`src/rtl/enduro_pkt_pkg.sv`:
```
// Shared types and width helpers for the enduro stream packetizer.
//   pkt_state_t : packetizer FSM states
//   cnt_bits()  : width needed to hold values 0..max_val (at least 1 bit)
package enduro_pkt_pkg;

  typedef enum logic [1:0] {
    PKT_EMPTY,  // hold register empty
    PKT_HOLD,   // one beat held as lookahead
    PKT_CLOSE   // held beat is the last of its packet, waiting for O
  } pkt_state_t;

  function automatic int cnt_bits(input int max_val);
    return (max_val < 1) ? 1 : $clog2(max_val + 1);
  endfunction

endpackage

```
`src/rtl/enduro_axis_reg_slice.sv`:
```
// One-entry AXI4-Stream register with data+last payload.
//   in_valid/in_data/in_last : beat to load, taken whenever in_free
//   in_free                  : register empty or being drained this cycle
//   out_valid/out_data/out_last/out_ready : registered AXI4-Stream master side
module enduro_axis_reg_slice #(
  parameter int W = 32
) (
  input  logic         axis_clk,
  input  logic         axis_aresetn,
  input  logic         in_valid,
  input  logic [W-1:0] in_data,
  input  logic         in_last,
  output logic         in_free,
  output logic         out_valid,
  output logic [W-1:0] out_data,
  output logic         out_last,
  input  logic         out_ready
);

  assign in_free = !out_valid || out_ready;

  always_ff @(posedge axis_clk or negedge axis_aresetn) begin
    if (!axis_aresetn) begin
      out_valid <= 1'b0;
      out_data  <= '0;
      out_last  <= 1'b0;
    end else if (in_free) begin
      out_valid <= in_valid;
      out_last  <= in_valid && in_last;
      if (in_valid) out_data <= in_data;
    end
  end

endmodule

```
`src/rtl/enduro_axis_packetizer.sv`:
```
// Groups a continuous AXI4-Stream word flow into packets by generating tlast.
// One beat is held back (H) so tlast can be attached to the final beat once the
// packet closes: on MAX_PKT_LEN beats, on TIMEOUT_CYCLES idle cycles, or on flush.
//   axis_clk/axis_aresetn : clock, async active-low reset
//   s_axis_*              : input stream (tvalid/tready/tdata)
//   m_axis_*              : output stream (tvalid/tready/tdata/tlast), driven by O
//   flush                 : pulse, close the current packet
//   pkt_count             : packets emitted (wraps)
//   pkt_done              : registered pulse, cycle after a tlast handshake
module enduro_axis_packetizer
  import enduro_pkt_pkg::*;
#(
  parameter int DATA_WIDTH     = 32,
  parameter int MAX_PKT_LEN    = 16,
  parameter int TIMEOUT_CYCLES = 64,
  parameter int CNT_WIDTH      = 16
) (
  input  logic                  axis_clk,
  input  logic                  axis_aresetn,
  input  logic                  s_axis_tvalid,
  output logic                  s_axis_tready,
  input  logic [DATA_WIDTH-1:0] s_axis_tdata,
  output logic                  m_axis_tvalid,
  input  logic                  m_axis_tready,
  output logic [DATA_WIDTH-1:0] m_axis_tdata,
  output logic                  m_axis_tlast,
  input  logic                  flush,
  output logic [CNT_WIDTH-1:0]  pkt_count,
  output logic                  pkt_done
);

  localparam int BW = cnt_bits(MAX_PKT_LEN);
  localparam int IW = cnt_bits(TIMEOUT_CYCLES - 1);
  localparam logic [BW-1:0] BMAX = BW'(MAX_PKT_LEN);
  localparam logic [IW-1:0] IMAX = IW'(TIMEOUT_CYCLES - 1);

  pkt_state_t            state;
  logic [DATA_WIDTH-1:0] h_data;
  logic [BW-1:0]         beat_cnt;
  logic [IW-1:0]         idle_cnt;
  logic h_valid, o_free, accept, at_max, closing, shift, o_load, m_last_hs;

  assign h_valid       = (state != PKT_EMPTY);
  assign s_axis_tready = axis_aresetn && (!h_valid || o_free);
  assign accept        = s_axis_tvalid && s_axis_tready;
  assign at_max        = (state == PKT_HOLD) && (beat_cnt == BMAX);
  // closing: held beat leaves for O with tlast this cycle
  assign closing       = o_free && ((state == PKT_CLOSE) || at_max);
  // shift: held beat leaves for O as a middle beat, replaced by the new one
  assign shift         = (state == PKT_HOLD) && !at_max && accept;
  assign o_load        = closing || shift;
  assign m_last_hs     = m_axis_tvalid && m_axis_tready && m_axis_tlast;

  always_ff @(posedge axis_clk or negedge axis_aresetn) begin
    if (!axis_aresetn) begin
      state    <= PKT_EMPTY;
      h_data   <= '0;
      beat_cnt <= '0;
      idle_cnt <= '0;
    end else begin
      if (accept || !h_valid) idle_cnt <= '0;
      else if (idle_cnt != IMAX) idle_cnt <= idle_cnt + IW'(1);

      case (state)
        PKT_EMPTY: if (accept) begin
          h_data   <= s_axis_tdata;
          beat_cnt <= beat_cnt + BW'(1);
          state    <= PKT_HOLD;
        end
        PKT_HOLD: begin
          if (at_max) begin
            if (!o_free) state <= PKT_CLOSE;
          end else if (accept) begin
            h_data   <= s_axis_tdata;
            beat_cnt <= beat_cnt + BW'(1);
          end else if (flush || idle_cnt == IMAX) begin
            state <= PKT_CLOSE;
          end
        end
        PKT_CLOSE: ;  // flush absorbed; exit handled by closing below
        default: state <= PKT_EMPTY;
      endcase

      // Final beat goes out; a beat accepted alongside starts the next packet.
      if (closing) begin
        if (accept) begin
          h_data   <= s_axis_tdata;
          beat_cnt <= BW'(1);
          state    <= PKT_HOLD;
        end else begin
          beat_cnt <= '0;
          state    <= PKT_EMPTY;
        end
      end
    end
  end

  always_ff @(posedge axis_clk or negedge axis_aresetn) begin
    if (!axis_aresetn) begin
      pkt_count <= '0;
      pkt_done  <= 1'b0;
    end else begin
      pkt_done <= m_last_hs;
      if (m_last_hs) pkt_count <= pkt_count + CNT_WIDTH'(1);
    end
  end

  enduro_axis_reg_slice #(.W(DATA_WIDTH)) u_oreg (
    .axis_clk     (axis_clk),
    .axis_aresetn (axis_aresetn),
    .in_valid     (o_load),
    .in_data      (h_data),
    .in_last      (closing),
    .in_free      (o_free),
    .out_valid    (m_axis_tvalid),
    .out_data     (m_axis_tdata),
    .out_last     (m_axis_tlast),
    .out_ready    (m_axis_tready)
  );

endmodule
```
`config.mk`:
```
export PLATFORM = asap7
export DESIGN_NAME = enduro_axis_packetizer
export DESIGN_NICKNAME = d
export VERILOG_FILES = /design/src/rtl/enduro_pkt_pkg.sv /design/src/rtl/enduro_axis_reg_slice.sv /design/src/rtl/enduro_axis_packetizer.sv
export SDC_FILE = /design/constraint.sdc
export NUM_CORES = 1
export LEC_CHECK = 0
export ABC_AREA = 1
export BUFFER_PORTS_ARGS = -buffer_cell BUFx3_ASAP7_75t_R
export CAP_MARGIN = 10
export CORE_MARGIN = 1
export CORE_UTILIZATION = 45
export CORNER = WC
export CTS_CLUSTER_SIZE = 28
export DETAILED_ROUTE_END_ITERATION = 16
export GPL_TIMING_DRIVEN = 0
export MAX_ROUTING_LAYER = M5
export PLACE_DENSITY = 0.67
export REMOVE_ABC_BUFFERS = 1
export SYNTH_ARGS = -nofsm -noshare
export SYNTH_HDL_FRONTEND = slang
export SYNTH_SLANG_ARGS = --single-unit
```
`constraint.sdc`:
```
# times in ps, capacitances in fF
create_clock -name axis_clk -period 600 [get_ports axis_clk]
set_clock_uncertainty 15 [all_clocks]
set_input_delay 120 -clock axis_clk [delete_from_list [all_inputs] [get_ports axis_clk]]
set_output_delay 120 -clock axis_clk [all_outputs]
set_load 0.5 [all_outputs]
```
==> flow_metrics.env <==
export IMPL_relSlewSlack_pct=62.8
export IMPL_critical_path_slowest_cell="DFFASRHQNx1_ASAP7_75t_R"
export IMPL_clock_tree_buffer_depth=2
export IMPL_slew_viol_final=0
export IMPL_synth_cell_type_count=29
export IMPL_die_height_um=14.9
export IMPL_clk_pin_slew_ps=40
export IMPL_yosys_area_top_type="DFFASRHQNx1_ASAP7_75t_R"
export IMPL_timing_critical_path_mode_cell="NAND2x1_ASAP7_75t_R"
export IMPL_max_cap_viol_count=0
export IMPL_worst_path_max_fanout=17
export IMPL_via_count_of_the_first_global_routing_pass=4621
export IMPL_core_region_area_um2=162
export IMPL_run_status="finished clean"
export IMPL_cts_root_buffer="BUFx4_ASAP7_75t_R"
export IMPL_synthTopCellsByArea="DFFASRHQNx1_ASAP7_75t_R (49%), OAI21x1_ASAP7_75t_R (11%), NAND2x1_ASAP7_75t_R (9.2%)"
export IMPL_worst_hold_slack_ps=12.7
export IMPL_critical_path_max_stage_delay_ps=110
export IMPL_gp_congestion=0.596
export IMPL_syn_cell_area_um2=74.6
export IMPL_wire_per_inst_um=1.69
export IMPL_layout_min_cycle_time_ps=569
export IMPL_synth_ff_type="DFFASRHQNx1_ASAP7_75t_R"
export IMPL_antennaDiodeCount=0
export IMPL_seq_cells_post_synth=96
export IMPL_grt_max_degree=35
export IMPL_vias_per_cell=6.01
export IMPL_remaining_drc_errors=0
export IMPL_cts_tree="built"
export IMPL_yosysWarningCount=1
export IMPL_cp_end_kind="flip-flop"
export IMPL_routed_antenna_nets=0
export IMPL_post_synth_top_area_fraction_pct=48.8
export IMPL_drt_pre_antenna_iters=4
export IMPL_timing_setup_tns_ps=0
export IMPL_worst_slew_pin_slew_ps=119
export IMPL_hpwl_um=1010
export IMPL_hold_bufs_inserted_after_cts=0
export IMPL_floorplan_initialDensity_pct=45.9
export IMPL_worst_ep_arrival_time_ps=619
export IMPL_gr_total_overflow=0
export IMPL_rsz0062_at_grt="no"
export IMPL_power_static_leakage_nw=904
export IMPL_cts_sink_count=96
export IMPL_hold_violations=0
export IMPL_yosysMostFrequentCell="INVx1_ASAP7_75t_R"
export IMPL_p_per_area_nw_per_um2=6570
export IMPL_post_synth_cell_area_avg_um2=0.151
export IMPL_place_port_buffers=88
export IMPL_startpoint_type="flip-flop"
export IMPL_top_level_ports=89
export IMPL_die_w_um=14.9
export IMPL_flow_area_growth_from_synthesis_pct=22.6
export IMPL_worstSkewPairLatency_ps=95
export IMPL_report_final_setup_viol=0
export IMPL_rows=47
export IMPL_cp_cell_sequence="INVx2, NOR2x2, NAND2x1, OR2x2, AOI21x1, INVx4, NAND2x2, BUFx12f, BUFx12, NAND2x1, OAI21x1"
export IMPL_power_ir_vdd_worst_mv=1.73
export IMPL_min_delay_path_class="in2async"
export IMPL_dr_first_iter_drc_count=146
export IMPL_worst_setup_path_type="reg2reg"
export IMPL_wire_length_of_the_first_global_routing_pass_um=2230
export IMPL_ctsHtreeMaxLevel=3
export IMPL_num_nets_final=722
export IMPL_synth_top_cells_by_count="INVx1_ASAP7_75t_R (100), DFFASRHQNx1_ASAP7_75t_R (96), NAND2x1_ASAP7_75t_R (78)"
export IMPL_cp_required_ps=650
export IMPL_ratio_of_final_minimum_period_to_clock_period_pct=94.8
export IMPL_syn_instance_count=495
export IMPL_fmaxAchievable_mhz=1760
export IMPL_die_outline_area_um2=221
export IMPL_synth_yosys_seq_area_share_pct=48.8
export IMPL_globalRouteTotalUtil_pct=9.95
export IMPL_drive_above_1_share_pct=22.9
export IMPL_routed_wirelength_um=1320
export IMPL_cts_buffers=9
export IMPL_asyncSetResetFlopFracSynth_pct=100
export IMPL_vias=4709
-- registers in the layout, indices dropped and copies added, names as in the netlist --
name / flops
h_data: 32
u_oreg.out_valid: 1
pkt_done: 1
state: 2
beat_cnt: 5
u_oreg.out_last: 1
u_oreg.out_data: 32
idle_cnt: 6
pkt_count: 16
-- layout make-up --
cell class / instances / area, µm²
clock buffer: 13 / 1.44
clock inverter: 2 / 0.160
fill: 866 / 71.0
inverter: 105 / 4.75
multi-input combinational: 273 / 30.6
sequential: 96 / 36.4
tap: 94 / 2.74
tie: 96 / 4.20
timing repair buffer: 104 / 11.1
-- cell families after synthesis --
| family | count (synthesis) | synth area share [%] |
|---|---|---|
| AOI/OAI and AO/OA | 97 | 14.8 |
| xor gates and xnor gates | 13 | 2.80 |
| buffers and inverters | 125 | 10.1 |
| DFF | 96 | 48.8 |
| other | 1 | 0.0587 |
| and+or+nand+nor | 163 | 23.4 |
-- power by group --
part | leakage [nW] | switching, W | internal, W
clock network | 26.8 | 0.0000471 | 0.0000347
logic | 669 | 0.000151 | 0.000126
registers | 209 | 0.0000321 | 0.000209
-- per-layer routing --
| metal | wire, µm | track usage (%) | part of all wire, % |
|---|---|---|---|
| M2 | 554 | 18.7 | 42 |
| M3 | 636 | 14.3 | 48 |
| M4 | 90 | 2.08 | 6.8 |
| M5 | 41 | 2.59 | 3.1 |
| M6 | 0 | - | 0 |
| M7 | 0 | - | 0 |
-- through the flow --
step | utilization [%] | area [µm²] | instances | power (W) | setup slack (ps)
global placement | 53.2 | 86.3 | 752 | 0.000505 | -348
global route | 56.3 | 91.4 | 783 | 0.000629 | 4.98
floorplan | - | 75.9 | 570 | 0.000438 | -83.7
detailed placement | 55.2 | 89.6 | 765 | 0.000524 | -79.2
finish | 56.3 | 91.4 | 783 | 0.000601 | 31.1
CTS | 56.3 | 91.4 | 782 | 0.000606 | 3.83
-- critical path, delay by kind of cell, from the launching register on --
family          cells  cell delay [ps]
compound gates      2               67
simple gates        5              168
flops               1              110
buf+inv             4              169
-- layout by cell type, fill, tap and decap left out, drive strengths merged --
master and instances:
AND3 4, OR2 2, NOR3 2, XNOR2 1, OA211 1, INV 107
TIEHI 96, DFFASRHQN 96, AOI221 1, NAND2 82, AOI21 10, AND2 9
NOR2 24, XOR2 12, BUF 117, OR3 3, NAND3 37, OA21 3
OAI21 72, AO21 10
-- what timing repair did --
| action | CTS | global route |
|---|---|---|
| setup buffers | 2 | 1 |
| gates resized for setup | 2 | 0 |
| setup endpoints to repair | 32 | 21 |
| pin swaps | 1 | 1 |
-- worst paths after layout --
path,from,end,slack (ps),depth (start not counted)
min in group axis_clk,s_axis_tdata[10],h_data[10]$_DFF_PN0_,20,3
max reg2reg,state[1]$_DFFE_PN0P_,u_oreg.out_data[23]$_DFFE_PN0P_,31,11
min,axis_aresetn,pkt_count[12]$_DFFE_PN0P_,13,1
max,state[1]$_DFFE_PN0P_,u_oreg.out_data[23]$_DFFE_PN0P_,31,11
min reg2reg,u_oreg.out_data[27]$_DFFE_PN0P_,u_oreg.out_data[27]$_DFFE_PN0P_,66,1
max in group asynchronous,axis_aresetn,h_data[20]$_DFF_PN0_,423,3
No activity file was read; power rests on OpenSTA's default activity.
